This run uses the ASAP7 PDK with modified .lib files. The gates' delay, capacitance and power values were changed, so the results differ from those of the original ASAP7. The other PDK files (.lef, .gds, wire RC) are unchanged.

`config.mk`:
```
export PLATFORM = asap7
export DESIGN_NAME = pkt_deparser
export DESIGN_NICKNAME = d
export VERILOG_FILES = /design/src/rtl/pkt_deparser_pkg.sv /design/src/rtl/pkt_deparser_ipv4_csum.sv /design/src/rtl/pkt_deparser.sv
export SDC_FILE = /design/constraint.sdc
export NUM_CORES = 2
export LEC_CHECK = 0
export BUFFER_PORTS_ARGS = -buffer_cell BUFx4_ASAP7_75t_R
export CORE_ASPECT_RATIO = 0.9
export CORE_MARGIN = 1.2
export CORE_UTILIZATION = 62
export CORNER = TC
export CTS_CLUSTER_DIAMETER = 20
export CTS_CLUSTER_SIZE = 40
export DETAILED_ROUTE_END_ITERATION = 16
export PLACE_DENSITY = 0.95
export SLEW_MARGIN = 20
export SYNTH_ARGS = -nofsm -noshare
export SYNTH_HDL_FRONTEND = slang
export SYNTH_SLANG_ARGS = --single-unit
export TC_NLDM_LIB_FILES = /design/modified/asap7sc7p5t_AO_RVT_TT_nldm_211120.lib /design/modified/asap7sc7p5t_INVBUF_RVT_TT_nldm_220122.lib /design/modified/asap7sc7p5t_OA_RVT_TT_nldm_211120.lib /design/modified/asap7sc7p5t_SIMPLE_RVT_TT_nldm_211120.lib /design/modified/asap7sc7p5t_SEQ_RVT_TT_nldm_220123.lib
```
`constraint.sdc`:
```
# times in ps, capacitances in fF
create_clock -name clk -period 2550 [get_ports clk]
set_input_delay 382.5 -clock clk [delete_from_list [all_inputs] [get_ports clk]]
set_output_delay 382.5 -clock clk [all_outputs]
set_load 5 [all_outputs]
```
`src/rtl/pkt_deparser_pkg.sv`:
```
// Shared channel types, header sizes and FSM states for the L2-L4 packet deparser.
package pkt_deparser_pkg;

   localparam int ETH_HDR_BYTES  = 14;
   localparam int IPV4_HDR_BYTES = 20;
   localparam int TCP_HDR_BYTES  = 20;
   localparam int L2L4_HDR_BYTES = ETH_HDR_BYTES + IPV4_HDR_BYTES + TCP_HDR_BYTES;
   localparam int HDR_BEATS      = L2L4_HDR_BYTES / 8;
   localparam int HDR_TAIL_BYTES = L2L4_HDR_BYTES % 8;

   typedef struct packed {
      logic                          valid;
      logic [ETH_HDR_BYTES*8-1:0]    data;
   } ch_eth_hdr_struct;

   typedef struct packed {
      logic                          valid;
      logic [IPV4_HDR_BYTES*8-1:0]   data;
   } ch_ipv4_hdr_struct;

   typedef struct packed {
      logic                          valid;
      logic [TCP_HDR_BYTES*8-1:0]    data;
   } ch_tcp_hdr_struct;

   typedef struct packed {
      logic        valid;
      logic        sop;
      logic        eop;
      logic [2:0]  empty;
      logic [63:0] data;
   } ch_pkt_stream_struct;

   typedef enum logic [1:0] {
      IDLE,
      HDR,
      PAY,
      FLUSH
   } deparser_state_e;

endpackage

```
`src/rtl/pkt_deparser_ipv4_csum.sv`:
```
// Combinational ones-complement checksum over a 20-byte IPv4 header.
// Feed the header with its checksum word zeroed to generate; feed it intact to verify (result 0 = good).
module ipv4_csum (
   input  logic [159:0] hdr,
   output logic [15:0]  csum
);

   logic [15:0] words [10];
   logic [19:0] sum;
   logic [16:0] fold1;
   logic [15:0] fold2;

   for (genvar gi = 0; gi < 10; gi++) begin : g_word
      assign words[gi] = hdr[159-16*gi -: 16];
   end

   // Ten 16-bit words need at most 4 carry bits; two folds absorb every carry.
   always_comb begin
      sum = '0;
      for (int i = 0; i < 10; i++) begin
         sum = sum + 20'(words[i]);
      end
      fold1 = 17'(sum[15:0]) + 17'(sum[19:16]);
      fold2 = fold1[15:0] + 16'(fold1[16]);
      csum  = ~fold2;
   end

endmodule

```
`src/rtl/pkt_deparser.sv`:
```
// Assembles Ethernet/IPv4/TCP headers plus an optional payload into a 64-bit frame stream,
// realigning the payload behind the 54-byte header through a 6-byte residue register.
module pkt_deparser
   import pkt_deparser_pkg::*;
#(
   parameter bit RECALC_CSUM = 1'b1,
   parameter int CNT_W       = 32
) (
   input  logic                clk,
   input  logic                reset,
   input  ch_eth_hdr_struct    ch_eth_hdr_in,
   output logic                ch_eth_hdr_in_ready,
   input  ch_ipv4_hdr_struct   ch_ipv4_hdr_in,
   output logic                ch_ipv4_hdr_in_ready,
   input  ch_tcp_hdr_struct    ch_tcp_hdr_in,
   output logic                ch_tcp_hdr_in_ready,
   input  ch_pkt_stream_struct ch_pkt_stream_payload_in,
   output logic                ch_pkt_stream_payload_in_ready,
   output ch_pkt_stream_struct ch_pkt_stream_eth_out,
   input  logic                ch_pkt_stream_eth_out_ready,
   output logic [CNT_W-1:0]    pkt_count
);

   deparser_state_e             state_reg;
   logic [L2L4_HDR_BYTES*8-1:0] hdr_sr_reg;
   logic [2:0]                  beat_cnt_reg;
   logic [HDR_TAIL_BYTES*8-1:0] residue_reg;
   logic [2:0]                  flush_empty_reg;
   logic                        no_pay_reg;

   logic        hdr_accept;
   logic        out_xfer;
   logic        pay_xfer;
   logic [3:0]  pay_bytes;
   logic [15:0] csum;
   logic [159:0] ipv4_zeroed;
   logic [159:0] ipv4_final;
   logic [63:0] hdr_beat [HDR_BEATS];
   logic        unused_pay_sop;

   assign hdr_accept = (state_reg == IDLE) && ch_eth_hdr_in.valid &&
                       ch_ipv4_hdr_in.valid && ch_tcp_hdr_in.valid;
   assign ch_eth_hdr_in_ready  = hdr_accept;
   assign ch_ipv4_hdr_in_ready = hdr_accept;
   assign ch_tcp_hdr_in_ready  = hdr_accept;

   assign ch_pkt_stream_payload_in_ready = (state_reg == PAY) && ch_pkt_stream_eth_out_ready;
   assign pay_xfer  = ch_pkt_stream_payload_in.valid && ch_pkt_stream_payload_in_ready;
   assign out_xfer  = ch_pkt_stream_eth_out.valid && ch_pkt_stream_eth_out_ready;
   assign pay_bytes = 4'd8 - {1'b0, ch_pkt_stream_payload_in.empty};
   assign unused_pay_sop = ch_pkt_stream_payload_in.sop;

   assign ipv4_zeroed = {ch_ipv4_hdr_in.data[159:80], 16'h0000, ch_ipv4_hdr_in.data[63:0]};

   ipv4_csum u_csum (
      .hdr  (ipv4_zeroed),
      .csum (csum)
   );

   if (RECALC_CSUM) begin : g_recalc
      assign ipv4_final = {ch_ipv4_hdr_in.data[159:80], csum, ch_ipv4_hdr_in.data[63:0]};
   end else begin : g_pass
      assign ipv4_final = ch_ipv4_hdr_in.data;
   end

   for (genvar gi = 0; gi < HDR_BEATS; gi++) begin : g_hdr_beat
      assign hdr_beat[gi] = hdr_sr_reg[L2L4_HDR_BYTES*8-1-64*gi -: 64];
   end

   always_comb begin
      ch_pkt_stream_eth_out = '0;
      unique case (state_reg)
         HDR: begin
            ch_pkt_stream_eth_out.valid = 1'b1;
            ch_pkt_stream_eth_out.sop   = (beat_cnt_reg == 3'd0);
            ch_pkt_stream_eth_out.data  = hdr_beat[beat_cnt_reg];
         end
         PAY: begin
            // Six held bytes lead; the first two bytes of the incoming beat complete the word.
            ch_pkt_stream_eth_out.valid = ch_pkt_stream_payload_in.valid;
            ch_pkt_stream_eth_out.data  = {residue_reg, ch_pkt_stream_payload_in.data[63:48]};
            if (ch_pkt_stream_payload_in.eop && pay_bytes <= 4'd2) begin
               ch_pkt_stream_eth_out.eop   = 1'b1;
               ch_pkt_stream_eth_out.empty = 3'(4'd2 - pay_bytes);
            end
         end
         FLUSH: begin
            ch_pkt_stream_eth_out.valid = 1'b1;
            ch_pkt_stream_eth_out.eop   = 1'b1;
            ch_pkt_stream_eth_out.empty = flush_empty_reg;
            ch_pkt_stream_eth_out.data  = {residue_reg, 16'h0000};
         end
         default: ;
      endcase
   end

   always_ff @(posedge clk or posedge reset) begin
      if (reset) begin
         state_reg       <= IDLE;
         hdr_sr_reg      <= '0;
         beat_cnt_reg    <= '0;
         residue_reg     <= '0;
         flush_empty_reg <= '0;
         no_pay_reg      <= 1'b0;
         pkt_count       <= '0;
      end else begin
         if (out_xfer && ch_pkt_stream_eth_out.eop) begin
            pkt_count <= pkt_count + CNT_W'(1);
         end
         unique case (state_reg)
            IDLE: begin
               if (hdr_accept) begin
                  hdr_sr_reg   <= {ch_eth_hdr_in.data, ipv4_final, ch_tcp_hdr_in.data};
                  no_pay_reg   <= (ch_ipv4_hdr_in.data[143:128] == 16'd40);
                  beat_cnt_reg <= '0;
                  state_reg    <= HDR;
               end
            end
            HDR: begin
               if (out_xfer) begin
                  if (beat_cnt_reg == 3'(HDR_BEATS - 1)) begin
                     residue_reg <= hdr_sr_reg[HDR_TAIL_BYTES*8-1:0];
                     if (no_pay_reg) begin
                        flush_empty_reg <= 3'd2;
                        state_reg       <= FLUSH;
                     end else begin
                        state_reg <= PAY;
                     end
                  end else begin
                     beat_cnt_reg <= beat_cnt_reg + 3'd1;
                  end
               end
            end
            PAY: begin
               if (pay_xfer) begin
                  residue_reg <= ch_pkt_stream_payload_in.data[47:0];
                  if (ch_pkt_stream_payload_in.eop) begin
                     if (pay_bytes <= 4'd2) begin
                        state_reg <= IDLE;
                     end else begin
                        // v-2 payload bytes remain in the residue: empty = 8-(v-2).
                        flush_empty_reg <= 3'(4'd10 - pay_bytes);
                        state_reg       <= FLUSH;
                     end
                  end
               end
            end
            FLUSH: begin
               if (out_xfer) begin
                  state_reg <= IDLE;
               end
            end
            default: state_reg <= IDLE;
         endcase
      end
   end

endmodule

```
`asap7_excerpts/config.mk`:
```
# Excerpt of asap7/config.mk
# The design's config.mk overrides what is set with ?=.
export DONT_USE_CELLS          = *x1p*_ASAP7* *xp*_ASAP7*
export DONT_USE_CELLS          += SDF* ICG*
export IO_PLACER_H             ?= M4
export IO_PLACER_V             ?= M5
export PLACE_DENSITY ?= 0.60
export MIN_ROUTING_LAYER       ?= M2
export MIN_CLK_ROUTING_LAYER   ?= M4
export MAX_ROUTING_LAYER       ?= M7
```
`asap7_excerpts/tech.lef`:
```
# Excerpt of asap7/lef/asap7_tech_1x_201209.lef
LAYER M2
  TYPE ROUTING ;
  DIRECTION HORIZONTAL ;
  WIDTH 0.018 ;
  PITCH 0.045 0.036 ;
END M2
LAYER M3
  TYPE ROUTING ;
  DIRECTION VERTICAL ;
  PITCH 0.036 ;
  WIDTH 0.018 ;
END M3
LAYER M4
  TYPE ROUTING ;
  DIRECTION HORIZONTAL ;
  PITCH 0.048 ;
  WIDTH 0.024 ;
END M4
LAYER M5
  TYPE ROUTING ;
  DIRECTION VERTICAL ;
  PITCH 0.048 ;
  WIDTH 0.024 ;
END M5
LAYER M6
  TYPE ROUTING ;
  DIRECTION HORIZONTAL ;
  PITCH 0.064 ;
  WIDTH 0.032 ;
END M6
LAYER M7
  TYPE ROUTING ;
  DIRECTION VERTICAL ;
  PITCH 0.064 ;
  WIDTH 0.032 ;
  TYPE ROUTING ;
  DIRECTION VERTICAL ;
END M7
# Excerpt of asap7/lef/asap7sc7p5t_28_R_1x_220121a.lef
SITE asap7sc7p5t
  CLASS CORE ;
  SIZE 0.054 BY 0.270 ;
END asap7sc7p5t
```
`asap7_excerpts/setRC.tcl`:
```
# Excerpt of asap7/setRC.tcl
# kohm/um and fF/um, for estimates until the routed wires are extracted.
set_layer_rc -layer M2 -resistance 4.62311E-02 -capacitance 1.84542E-01
set_layer_rc -layer M3 -resistance 3.63251E-02 -capacitance 1.53955E-01
set_layer_rc -layer M4 -resistance 2.03083E-02 -capacitance 1.89434E-01
set_layer_rc -layer M5 -resistance 1.93005E-02 -capacitance 1.71593E-01
set_layer_rc -layer M6 -resistance 1.18619E-02 -capacitance 1.76146E-01
set_layer_rc -layer M7 -resistance 1.25311E-02 -capacitance 1.47030E-01
set_wire_rc -signal -resistance 3.23151E-02 -capacitance 1.73323E-01
set_wire_rc -clock -resistance 5.13971E-02 -capacitance 1.44549E-01
```
`asap7_excerpts/modified/cells.lib`:
```
/* modified .lib (not the original values) */
/* Excerpt of the modified library that the flow read. Cells: for some kinds of gate, the type with
   the most instances after synthesis. Some cells of the worst setup path after layout are included.
   Delay tables are given for some arcs of that path, cut to the rows and columns near its slews and
   loads. Where several tables fit an arc's edges, the slowest sets its delay; tables that set no
   delay on this path are left out. The other tables are samples, cut to their first index points.
   All files have the units and conditions of the first. Everything else is left out. */
/* /design/modified/asap7sc7p5t_AO_RVT_TT_nldm_211120.lib (modified) */
library (asap7sc7p5t_AO_RVT_TT_nldm_211120) {
  delay_model : table_lookup;
  capacitive_load_unit (1,ff);
  leakage_power_unit : "1pW";
  time_unit : "1ps";
  voltage_unit : "1V";
  input_threshold_pct_fall : 50;
  input_threshold_pct_rise : 50;
  nom_voltage : 0.7;
  output_threshold_pct_fall : 50;
  output_threshold_pct_rise : 50;
  slew_lower_threshold_pct_fall : 10;
  slew_lower_threshold_pct_rise : 10;
  slew_upper_threshold_pct_fall : 90;
  slew_upper_threshold_pct_rise : 90;
  lu_table_template (delay_template_7x7_x1) {
    variable_1 : input_net_transition;
    variable_2 : total_output_net_capacitance;
  }
  cell (AO21x1_ASAP7_75t_R) {
    area : 0.08748;
    leakage_power () {
      value : 172.293;
    }
    pin (Y) {
      direction : output;
      function : "(A1 * A2) + (B)";
    }
    pin (A1) {
      direction : input;
      capacitance : 0.594947;
    }
    pin (A2) {
      direction : input;
      capacitance : 0.609921;
    }
    pin (B) {
      direction : input;
      capacitance : 0.610689;
    }
  }
  cell (AOI22x1_ASAP7_75t_R) {
    area : 0.1458;
    pin (Y) {
      direction : output;
      function : "(!A1 * !B1) + (!A1 * !B2) + (!A2 * !B1) + (!A2 * !B2)";
      timing () {
        related_pin : "B1";
        timing_sense : negative_unate;
        timing_type : combinational;
        when : "(!A1 * A2 * B2)";
        cell_rise (delay_template_7x7_x1) {
          index_1 ("10, 20, 40");
          index_2 ("0.72, 1.44, 2.88, 5.76");
          values ( \
            "12.2895, 14.7902, 19.7388, 29.5823", \
            "14.6189, 17.1806, 22.1267, 32.0026", \
            "18.2843, 21.2474, 26.7599, 36.648" \
          );
        }
      }
    }
    pin (A1) {
      direction : input;
      capacitance : 1.14624;
    }
    pin (A2) {
      direction : input;
      capacitance : 1.28985;
    }
    pin (B1) {
      direction : input;
      capacitance : 1.04588;
    }
    pin (B2) {
      direction : input;
      capacitance : 1.19984;
    }
  }
}
/* /design/modified/asap7sc7p5t_INVBUF_RVT_TT_nldm_220122.lib (modified) */
library (asap7sc7p5t_INVBUF_RVT_TT_nldm_211120) {
  lu_table_template (delay_template_7x7_x1) {
    variable_1 : input_net_transition;
    variable_2 : total_output_net_capacitance;
  }
  cell (BUFx2_ASAP7_75t_R) {
    area : 0.0729;
    leakage_power () {
      value : 109.141;
    }
    pin (Y) {
      direction : output;
      function : "A";
    }
    pin (A) {
      direction : input;
      capacitance : 0.609078;
    }
  }
  cell (BUFx4_ASAP7_75t_R) {
    area : 0.10206;
    pin (Y) {
      direction : output;
      function : "A";
      timing () {
        related_pin : "A";
        timing_sense : positive_unate;
        timing_type : combinational;
        cell_fall (delay_template_7x7_x1) {
          index_1 ("5, 10");
          index_2 ("2.88, 5.76");
          values ( \
            "31.2188, 35.558", \
            "33.194, 37.508" \
          );
        }
      }
    }
    pin (A) {
      direction : input;
      capacitance : 0.614176;
    }
  }
  cell (INVx1_ASAP7_75t_R) {
    area : 0.04374;
    leakage_power () {
      value : 79.2961;
    }
    pin (Y) {
      direction : output;
      function : "!A";
      timing () {
        related_pin : "A";
        timing_sense : negative_unate;
        timing_type : combinational;
        cell_rise (delay_template_7x7_x1) {
          index_1 ("5, 10, 20");
          index_2 ("0.72, 1.44, 2.88");
          values ( \
            "5.80201, 8.26665, 13.0834", \
            "7.30746, 9.75736, 14.5428", \
            "9.73829, 12.8256, 17.7783" \
          );
        }
      }
    }
    pin (A) {
      direction : input;
      capacitance : 0.719116;
    }
  }
}
/* /design/modified/asap7sc7p5t_OA_RVT_TT_nldm_211120.lib (modified) */
library (asap7sc7p5t_OA_RVT_TT_nldm_211120) {
  lu_table_template (delay_template_7x7_x1) {
    variable_1 : input_net_transition;
    variable_2 : total_output_net_capacitance;
  }
  power_lut_template (power_template_7x7_x1) {
    variable_1 : input_transition_time;
    variable_2 : total_output_net_capacitance;
  }
  cell (OA211x2_ASAP7_75t_R) {
    area : 0.11664;
    pin (Y) {
      direction : output;
      function : "(A1 * B * C) + (A2 * B * C)";
      timing () {
        related_pin : "C";
        timing_sense : positive_unate;
        timing_type : combinational;
        when : "(A1 * A2 * B)";
        cell_fall (delay_template_7x7_x1) {
          index_1 ("10, 20, 40");
          index_2 ("1.44, 2.88");
          values ( \
            "39.4209, 43.5809", \
            "42.9461, 47.1017", \
            "50.7695, 54.9189" \
          );
        }
      }
    }
    pin (A1) {
      direction : input;
      capacitance : 0.502735;
    }
    pin (A2) {
      direction : input;
      capacitance : 0.532415;
    }
    pin (B) {
      direction : input;
      capacitance : 0.405626;
    }
    pin (C) {
      direction : input;
      capacitance : 0.416588;
    }
  }
  cell (OA21x2_ASAP7_75t_R) {
    area : 0.10206;
    leakage_power () {
      value : 156.483;
    }
    pin (Y) {
      direction : output;
      function : "(A1 * B) + (A2 * B)";
      internal_power () {
        related_pin : "B";
        when : "(!A1 * A2)";
        rise_power (power_template_7x7_x1) {
          index_1 ("5, 10");
          index_2 ("1.44, 2.88");
          values ( \
            "0.140738, 0.147539", \
            "0.137738, 0.144334" \
          );
        }
      }
    }
    pin (A1) {
      direction : input;
      capacitance : 0.571325;
    }
    pin (A2) {
      direction : input;
      capacitance : 0.602438;
    }
    pin (B) {
      direction : input;
      capacitance : 0.589834;
    }
  }
}
/* /design/modified/asap7sc7p5t_SIMPLE_RVT_TT_nldm_211120.lib (modified) */
library (asap7sc7p5t_SIMPLE_RVT_TT_nldm_211120) {
  lu_table_template (delay_template_7x7_x1) {
    variable_1 : input_net_transition;
    variable_2 : total_output_net_capacitance;
  }
  power_lut_template (power_template_7x7_x1) {
    variable_1 : input_transition_time;
    variable_2 : total_output_net_capacitance;
  }
  cell (AND2x2_ASAP7_75t_R) {
    area : 0.08748;
    leakage_power () {
      value : 148.288;
    }
    pin (Y) {
      direction : output;
      function : "(A * B)";
    }
    pin (A) {
      direction : input;
      capacitance : 0.492993;
    }
    pin (B) {
      direction : input;
      capacitance : 0.536848;
    }
  }
  cell (AND3x1_ASAP7_75t_R) {
    area : 0.08748;
    pin (Y) {
      direction : output;
      function : "(A * B * C)";
      timing () {
        related_pin : "B";
        timing_sense : positive_unate;
        timing_type : combinational;
        cell_fall (delay_template_7x7_x1) {
          index_1 ("20, 40");
          index_2 ("1.44, 2.88, 5.76");
          values ( \
            "19.2971, 23.5068, 31.6471", \
            "23.775, 28.0798, 36.2585" \
          );
        }
      }
    }
    pin (A) {
      direction : input;
      capacitance : 0.60155;
    }
    pin (B) {
      direction : input;
      capacitance : 0.564075;
    }
    pin (C) {
      direction : input;
      capacitance : 0.563336;
    }
  }
  cell (FAx1_ASAP7_75t_R) {
    area : 0.20412;
    leakage_power () {
      value : 252.505;
    }
    pin (CON) {
      direction : output;
      function : "(!A * !B) + (!A * !CI) + (!B * !CI)";
      timing () {
        related_pin : "A";
        timing_sense : negative_unate;
        timing_type : combinational;
        when : "(B * !CI)";
        cell_rise (delay_template_7x7_x1) {
          index_1 ("10, 20");
          index_2 ("1.44, 2.88, 5.76");
          values ( \
            "25.9976, 36.9807, 58.9063", \
            "28.7996, 39.8265, 61.773" \
          );
        }
      }
    }
    pin (SN) {
      direction : output;
      function : "(A * B * !CI) + (A * !B * CI) + (!A * B * CI) + (!A * !B * !CI)";
    }
    pin (A) {
      direction : input;
      capacitance : 1.58946;
    }
    pin (B) {
      direction : input;
      capacitance : 1.73714;
    }
    pin (CI) {
      direction : input;
      capacitance : 1.30018;
    }
  }
  cell (NAND2x1_ASAP7_75t_R) {
    area : 0.08748;
    leakage_power () {
      value : 83.9367;
    }
    pin (Y) {
      direction : output;
      function : "(!A) + (!B)";
      timing () {
        related_pin : "A";
        timing_sense : negative_unate;
        timing_type : combinational;
        cell_rise (delay_template_7x7_x1) {
          index_1 ("5, 10, 20");
          index_2 ("0.72, 1.44, 2.88");
          values ( \
            "14.8393, 19.0781, 27.3456", \
            "17.2923, 21.6702, 29.9102", \
            "22.5235, 26.8189, 35.161" \
          );
        }
      }
      internal_power () {
        related_pin : "B";
        rise_power (power_template_7x7_x1) {
          index_1 ("5, 10, 20");
          index_2 ("0.72, 1.44");
          values ( \
            "0.139604, 0.145158", \
            "0.134112, 0.138463", \
            "0.128679, 0.13199" \
          );
        }
      }
    }
    pin (A) {
      direction : input;
      capacitance : 1.04959;
    }
    pin (B) {
      direction : input;
      capacitance : 1.04975;
    }
  }
  cell (NOR2x1_ASAP7_75t_R) {
    area : 0.08748;
    leakage_power () {
      value : 92.731;
    }
    pin (Y) {
      direction : output;
      function : "(!A * !B)";
      timing () {
        related_pin : "A";
        timing_sense : negative_unate;
        timing_type : combinational;
        cell_fall (delay_template_7x7_x1) {
          index_1 ("40, 80, 160");
          index_2 ("1.44, 2.88");
          values ( \
            "25.9481, 33.1167", \
            "34.702, 44.6021", \
            "47.0212, 60.492" \
          );
        }
      }
    }
    pin (A) {
      direction : input;
      capacitance : 0.911238;
    }
    pin (B) {
      direction : input;
      capacitance : 0.925634;
    }
  }
  cell (OR2x2_ASAP7_75t_R) {
    area : 0.08748;
    leakage_power () {
      value : 159.197;
    }
    pin (Y) {
      direction : output;
      function : "(A) + (B)";
    }
    pin (A) {
      direction : input;
      capacitance : 0.471247;
    }
    pin (B) {
      direction : input;
      capacitance : 0.484311;
    }
  }
  cell (OR5x1_ASAP7_75t_R) {
    area : 0.11664;
    pin (Y) {
      direction : output;
      function : "(A) + (B) + (C) + (D) + (E)";
      timing () {
        related_pin : "D";
        timing_sense : positive_unate;
        timing_type : combinational;
        cell_fall (delay_template_7x7_x1) {
          index_1 ("5, 10, 20");
          index_2 ("0.72, 1.44, 2.88");
          values ( \
            "67.93, 74.8015, 85.873", \
            "69.6554, 76.5618, 87.5877", \
            "72.7271, 79.6064, 90.6703" \
          );
        }
      }
    }
    pin (A) {
      direction : input;
      capacitance : 0.480495;
    }
    pin (B) {
      direction : input;
      capacitance : 0.43679;
    }
    pin (C) {
      direction : input;
      capacitance : 0.435246;
    }
    pin (D) {
      direction : input;
      capacitance : 0.435831;
    }
    pin (E) {
      direction : input;
      capacitance : 0.470528;
    }
  }
  cell (TIEHIx1_ASAP7_75t_R) {
    area : 0.04374;
    leakage_power () {
      value : 1.42047;
    }
    pin (H) {
      direction : output;
      function : "1";
    }
  }
  cell (XNOR2x2_ASAP7_75t_R) {
    area : 0.16038;
    leakage_power () {
      value : 215.249;
    }
    pin (Y) {
      direction : output;
      function : "(A * B) + (!A * !B)";
      timing () {
        related_pin : "B";
        timing_sense : positive_unate;
        timing_type : combinational;
        when : "A";
        cell_fall (delay_template_7x7_x1) {
          index_1 ("10, 20, 40, 80");
          index_2 ("1.44, 2.88");
          values ( \
            "31.5021, 35.6669", \
            "34.2951, 38.4672", \
            "39.6107, 43.7715", \
            "47.8738, 52.2668" \
          );
        }
      }
      timing () {
        related_pin : "B";
        timing_sense : negative_unate;
        timing_type : combinational;
        when : "!A";
        cell_fall (delay_template_7x7_x1) {
          index_1 ("10, 20, 40, 80");
          index_2 ("1.44, 2.88");
          values ( \
            "40.9551, 45.1186", \
            "43.9739, 48.1654", \
            "48.4861, 52.6721", \
            "54.9598, 59.1155" \
          );
        }
      }
    }
    pin (A) {
      direction : input;
      capacitance : 0.962928;
    }
    pin (B) {
      direction : input;
      capacitance : 0.930945;
    }
  }
}
/* /design/modified/asap7sc7p5t_SEQ_RVT_TT_nldm_220123.lib (modified) */
library (asap7sc7p5t_SEQ_RVT_TT_nldm_220123) {
  lu_table_template (delay_template_7x7) {
    variable_1 : input_net_transition;
    variable_2 : total_output_net_capacitance;
  }
  power_lut_template (passive_power_template_7x1) {
    variable_1 : input_transition_time;
  }
  cell (DFFASRHQNx1_ASAP7_75t_R) {
    area : 0.37908;
    leakage_power () {
      value : 427.061;
    }
    pin (QN) {
      direction : output;
      function : "IQN";
      timing () {
        related_pin : "CLK";
        timing_sense : non_unate;
        timing_type : rising_edge;
        cell_rise (delay_template_7x7) {
          index_1 ("5, 10, 20");
          index_2 ("0.72, 1.44");
          values ( \
            "67.6975, 74.5438", \
            "69.9741, 76.8182", \
            "74.4033, 81.2702" \
          );
        }
      }
    }
    pin (CLK) {
      direction : input;
      capacitance : 0.384206;
      internal_power () {
        when : "(!D * !RESETN * !SETN * !QN)";
        rise_power (passive_power_template_7x1) {
          index_1 ("5, 10, 20");
          values ( \
            "0.291045, 0.287878, 0.282559" \
          );
        }
      }
    }
    pin (D) {
      direction : input;
      capacitance : 0.466194;
    }
    pin (RESETN) {
      direction : input;
      capacitance : 0.614026;
    }
    pin (SETN) {
      direction : input;
      capacitance : 0.895944;
    }
    ff (IQN,IQNN) {
      clear : "!SETN";
      clocked_on : "CLK";
      next_state : "!D";
      preset : "!RESETN";
    }
  }
}
```
(results with the modified .lib)
Use of the excerpt's cells after synthesis
Cells by type
  NAND2x1: count 665, total area 58.174 um^2
  DFFASRHQNx1: count 521, total area 197.501 um^2
  OA21x2: count 439, total area 44.804 um^2
  INVx1: count 335, total area 14.653 um^2
  BUFx2: count 209, total area 15.236 um^2
  OA211x2: count 128, total area 14.930 um^2
  AO21x1: count 102, total area 8.923 um^2
  OR2x2: count 102, total area 8.923 um^2
  FAx1: count 99, total area 20.208 um^2
  XNOR2x2: count 65, total area 10.425 um^2
  AND2x2: count 40, total area 3.499 um^2
  AND3x1: count 15, total area 1.312 um^2
  NOR2x1: count 11, total area 0.962 um^2
  OR5x1: count 5, total area 0.583 um^2
  AOI22x1: count 1, total area 0.146 um^2
  TIEHIx1: count 1, total area 0.044 um^2
  other types (26): count 394, total area 49.149 um^2
  total: count 3132, total area 449.472 um^2

Worst setup path after layout, arc by arc
Loads are pin plus wire capacitance. Wire resistance can move a delay away from a plain table lookup.
Start of the path
  path type: in2reg
  arrival at the input port: 382.5 ps
Arc by arc
  BUFx4: pins A->Y, transitions fall->fall, wire delay to the input 0.1 ps, input transition 0.2 ps, fanout 5, output load 3.73 fF, arc delay 30.4 ps, arrival at the output 413.0 ps
  OR2x2: pins A->Y, transitions fall->fall, wire delay to the input 0.5 ps, input transition 17.7 ps, fanout 4, output load 2.23 fF, arc delay 43.3 ps, arrival at the output 456.8 ps
  OA211x2: pins C->Y, transitions fall->fall, wire delay to the input 0.1 ps, input transition 21.3 ps, fanout 1, output load 0.69 fF, arc delay 41.3 ps, arrival at the output 498.2 ps
  AO21x1: pins B->Y, transitions fall->fall, wire delay to the input 0.0 ps, input transition 13.1 ps, fanout 3, output load 1.68 fF, arc delay 23.5 ps, arrival at the output 521.7 ps
  OR5x1: pins D->Y, transitions fall->fall, wire delay to the input 0.1 ps, input transition 14.5 ps, fanout 1, output load 0.65 fF, arc delay 70.4 ps, arrival at the output 592.2 ps
  AND3x1: pins B->Y, transitions fall->fall, wire delay to the input 0.0 ps, input transition 23.2 ps, fanout 2, output load 2.90 fF, arc delay 24.0 ps, arrival at the output 616.3 ps
  MAJx2: pins C->Y, transitions fall->fall, wire delay to the input 0.6 ps, input transition 20.4 ps, fanout 1, output load 0.94 fF, arc delay 29.6 ps, arrival at the output 646.4 ps
  MAJx2: pins C->Y, transitions fall->fall, wire delay to the input 0.1 ps, input transition 10.1 ps, fanout 2, output load 2.26 fF, arc delay 29.7 ps, arrival at the output 676.2 ps
  XOR2x2: pins B->Y, transitions fall->rise, wire delay to the input 0.3 ps, input transition 15.1 ps, fanout 1, output load 1.41 fF, arc delay 41.3 ps, arrival at the output 717.8 ps
  FAx1: pins CI->SN, transitions rise->fall, wire delay to the input 0.1 ps, input transition 14.3 ps, fanout 1, output load 3.16 fF, arc delay 80.9 ps, arrival at the output 798.8 ps
  FAx1: pins B->CON, transitions fall->rise, wire delay to the input 1.0 ps, input transition 93.8 ps, fanout 1, output load 0.83 fF, arc delay 43.0 ps, arrival at the output 842.8 ps
  FAx1: pins CON->SN, transitions rise->fall, wire delay to the input 0.0 ps, input transition 51.8 ps, fanout 1, output load 0.79 fF, arc delay 19.8 ps, arrival at the output 862.6 ps
  (+6 left out)
  AO22x1: pins B2->Y, transitions fall->fall, wire delay to the input 0.1 ps, input transition 13.0 ps, fanout 3, output load 2.64 fF, arc delay 30.1 ps, arrival at the output 1208.9 ps
  OR4x1: pins D->Y, transitions fall->fall, wire delay to the input 0.2 ps, input transition 22.7 ps, fanout 1, output load 1.22 fF, arc delay 65.1 ps, arrival at the output 1274.2 ps
  AOI22x1: pins B1->Y, transitions fall->rise, wire delay to the input 0.1 ps, input transition 26.7 ps, fanout 2, output load 1.91 fF, arc delay 20.1 ps, arrival at the output 1294.4 ps
  XNOR2x2: pins B->Y, transitions rise->fall, wire delay to the input 0.3 ps, input transition 41.5 ps, fanout 1, output load 0.89 fF, arc delay 47.1 ps, arrival at the output 1341.8 ps
  XNOR2x2: pins B->Y, transitions fall->fall, wire delay to the input 0.1 ps, input transition 12.8 ps, fanout 2, output load 2.70 fF, arc delay 35.8 ps, arrival at the output 1377.7 ps
  FAx1: pins A->CON, transitions fall->rise, wire delay to the input 0.1 ps, input transition 18.9 ps, fanout 3, output load 3.31 fF, arc delay 42.7 ps, arrival at the output 1420.5 ps
  NOR2x1: pins A->Y, transitions rise->fall, wire delay to the input 0.4 ps, input transition 76.4 ps, fanout 2, output load 1.59 fF, arc delay 34.9 ps, arrival at the output 1455.7 ps
  OA21x2: pins A2->Y, transitions fall->fall, wire delay to the input 0.2 ps, input transition 35.7 ps, fanout 1, output load 0.69 fF, arc delay 31.8 ps, arrival at the output 1487.7 ps
  AO21x1: pins B->Y, transitions fall->fall, wire delay to the input 0.1 ps, input transition 9.8 ps, fanout 10, output load 7.27 fF, arc delay 39.0 ps, arrival at the output 1526.8 ps
  OA211x2: pins A2->Y, transitions fall->fall, wire delay to the input 1.2 ps, input transition 49.4 ps, fanout 2, output load 2.18 fF, arc delay 47.9 ps, arrival at the output 1575.9 ps
  XOR2x2: pins B->Y, transitions fall->rise, wire delay to the input 0.2 ps, input transition 18.5 ps, fanout 1, output load 0.79 fF, arc delay 40.8 ps, arrival at the output 1616.9 ps
  OA21x2: pins A2->Y, transitions rise->rise, wire delay to the input 0.1 ps, input transition 11.2 ps, fanout 1, output load 0.60 fF, arc delay 20.6 ps, arrival at the output 1637.5 ps
End of the path
  arrival time: 1637.6 ps
  data required time: 2641.8 ps
  setup slack: 1004.2 ps

(results with the modified .lib)
==> results_dict.tcl <==
set metrics [dict create \
    outcome "finished, final reports clean" \
    path_class "primary input to register" \
    setup_tns_ps 0 \
    ys_seq_area_share_pct 43.9 \
    final_nets 4703 \
    fin_crit_ps 1546 \
    final_common_cell "NAND2x1" \
    critPathSlowestCell "FAx1" \
    synthArstFlopShare_pct 100 \
    synth_cell_types 42 \
    n_antenna_cell 0 \
    num_rows 94 \
    hold_viol_final 0 \
    grt_pass1_wl_um 18200 \
    portBuffers 596 \
    cts-root-buf "BUFx8" \
    start_util_pct 62.6 \
    cp-end-kind "register" \
    cp-start-kind "primary input" \
    finalHoldWorstSlack_ps 70.8 \
    p_comb_share_pct 58.2 \
    coreArea_um2 718 \
    ctsHoldBuffers 0 \
    cts_resized 0 \
    cts_tree "built" \
    drtAntennaViolNets 0 \
    clock_sinks 521 \
    pwr_density_cell_mw_per_mm2 2840 \
    first_pass_iters 4 \
    synth_top_area_share_pct 43.9 \
    grtUsageTotal_pct 17.0 \
    wl_per_cell_um 2.92 \
    arrival_ps 1638 \
    yosysWarnings 1 \
    cap_violations 0 \
    max_stage_delay_ps 103 \
    grt_overflow 0 \
    cts_htree_levels 1 \
    crit_top_cell "FAx1" \
    cts_buffers 17 \
    power_frac_seq_pct 35.1 \
    cp.required_ps 2642 \
    areaGrowthSynthToFinish_pct 19.9 \
    gp_congestion 0.627 \
    fin_crit_sh_pct 60.6 \
    grt_max_degree 130 \
    ir_drop_uv 1920 \
    drive_above_1_share_pct 36.8 \
    m2Wirelength_um 3390 \
    cts_buffer_depth 3 \
    num_io_pins 614 \
    fill_cells 3078 \
    drt_iter0_markers 1251 \
    clock_latency_ps 118 \
    cp_num_buf_inv 2 \
    design_area_um2 539 \
    finalCoreUtilization_pct 75.1 \
    cts_setup_buffers 0 \
    max_slew.worst_pin.slew_ps 302 \
    fin_skew_ps 15.0 \
    die_y_um 27.9 \
    vias 34400 \
    pwr-share-clk_pct 6.7 \
    synthCells 3132 \
    dieArea_um2 860 \
    power_mw 1.53 \
    setup_viol 0 \
    mostFrequentLayoutCells "665 x NAND2x1, 596 x BUFx4, 521 x DFFASRHQNx1, 521 x TIEHIx1, 439 x OA21x2" \
    leakagePower_nw 422 \
    critPathMaxFanout 10 \
    yosys.area.top_type "DFFASRHQNx1" \
    wl_m3_um 6040 \
    synth_seq_cells 521 \
    cts.clk_slew.worst_paths_ps 28 \
    die_w_um 30.8 \
    crit_family "adder cells" \
    grt_setup_unrepaired "false" \
    hp-class "register to register" \
    power.switching_uw 653 \
    swShare_pct 42.6 \
    p_int_uw 880 \
    r2r_slack_ps 1551 \
    syn_area_per_cell_um2 0.144 \
    placed_cell_area_um2 527 \
    syn_area_um2 449 \
    drc 0 \
    place_hpwl_um 9720 \
    synth_area_leaders "DFFASRHQNx1 44%, NAND2x1 13%, OA21x2 10%, FAx1 4.5%, BUFx2 3.4%" \
    highest_layer "M6" \
    relSlewSlack_pct 5.65 \
    largest_reg_flops 432 \
    ys.flop_type "DFFASRHQNx1" \
    drt_wl_total_um 12700 \
    finalMaxSlewViolations 0 \
    wl_m4_um 2550 \
    via_per_inst 7.95 \
    max_freq_ghz 0.647 \
    grt_pass1_vias 29900 \
]
stage by stage:
stage / std cells / worst slack [ps]
after floorplan: 3652 / 1018
after global placement: 4297 / 910
after detailed placement: 4297 / 887
after CTS: 4317 / 1011
after global routing: 4333 / 970
final: 4333 / 1004
worst paths after layout:
check | cells after the start | to | start
hold reg to reg | 1 | residue_reg[43]$_DFFE_PP0P_ | residue_reg[43]$_DFFE_PP0P_
hold / removal | 1 | residue_reg[43]$_DFFE_PP0P_ | residue_reg[43]$_DFFE_PP0P_
max in group asynchronous | 7 | hdr_sr_reg[201]$_DFFE_PP0P_ | reset
setup / recovery | 29 | hdr_sr_reg[230]$_DFFE_PP0P_ | ch_ipv4_hdr_in[134]
min in group asynchronous | 2 | hdr_sr_reg[23]$_DFFE_PP0P_ | reset
setup reg to reg | 12 | pkt_count[30]$_DFFE_PP0P_ | state_reg[1]$_DFFE_PP0P_
synth_stat cells, types with 11 or more instances:
| cell type | count |
|---|---|
| INVx1 | 335 |
| AND3x1 | 15 |
| OR3x1 | 24 |
| FAx1 | 99 |
| AO21x1 | 102 |
| NOR2x1 | 11 |
| AOI21x1 | 54 |
| BUFx2 | 209 |
| OA211x2 | 128 |
| MAJx2 | 27 |
| OR4x1 | 15 |
| XNOR2x2 | 65 |
| AO22x1 | 68 |
| XOR2x2 | 33 |
| OA21x2 | 439 |
| NAND2x1 | 665 |
| OAI21x1 | 73 |
| DFFASRHQNx1 | 521 |
| OR2x2 | 102 |
| AND2x2 | 40 |
| AO32x1 | 68 |
worst reg2reg max path, stage by stage (launching register included):
cell,delay (ps)
DFFASRHQNx1,147
INVx2,101
OAI21x1,49
OR3x2,84
OR3x1,80
OR5x1,105
OR2x2,63
OR4x1,86
OR2x2,61
OR3x1,59
OR2x2,52
OR4x1,69
XNOR2x1,19
kinds of logic (layout without fill, tap and decap cells):
| family | count (synthesis) | count (layout) | share of synthesized area (%) |
|---|---|---|---|
| other | 1 | 521 | 0.00973 |
| flip-flops | 521 | 521 | 43.9 |
| AO/OA/AOI/OAI | 949 | 949 | 23.0 |
| AND/OR/NAND/NOR | 887 | 887 | 17.4 |
| buffers and inverters | 548 | 993 | 6.74 |
| XOR/XNOR | 100 | 100 | 3.57 |
| adder cells (fa/ha/maj) | 126 | 126 | 5.28 |
area by class of cell:
type | count | area, µm² | area share [%]
multi-input combinational | 2062 | 222 | 41.1
inverter | 337 | 15.0 | 2.78
tap | 236 | 6.88 | 1.28
sequential | 521 | 198 | 36.6
clock buffer | 18 | 5.09 | 0.944
clock inverter | 2 | 0.700 | 0.130
timing repair buffer | 636 | 69.3 | 12.9
tie | 521 | 22.8 | 4.23
power by group through the flow:
stage	clock network, mW	registers [mW]	logic [mW]
6_report	0.103	0.539	0.892
3_3_place_gp	0	0.542	0.860
3_5_place_dp	0	0.545	0.873
5_1_grt	0.107	0.543	0.925
2_1_floorplan	0	0.536	0.730
4_1_cts	0.102	0.537	0.876
metal layers:
metal | GRT usage, % | vias up
M1 | - | 11500
M2 | 38.3 | 18500
M3 | 33.4 | 3892
M4 | 7.30 | 503
M5 | 5.10 | 10
M6 | 0 | 0
M7 | 0 | -
Power figures use the tool's default switching activity.
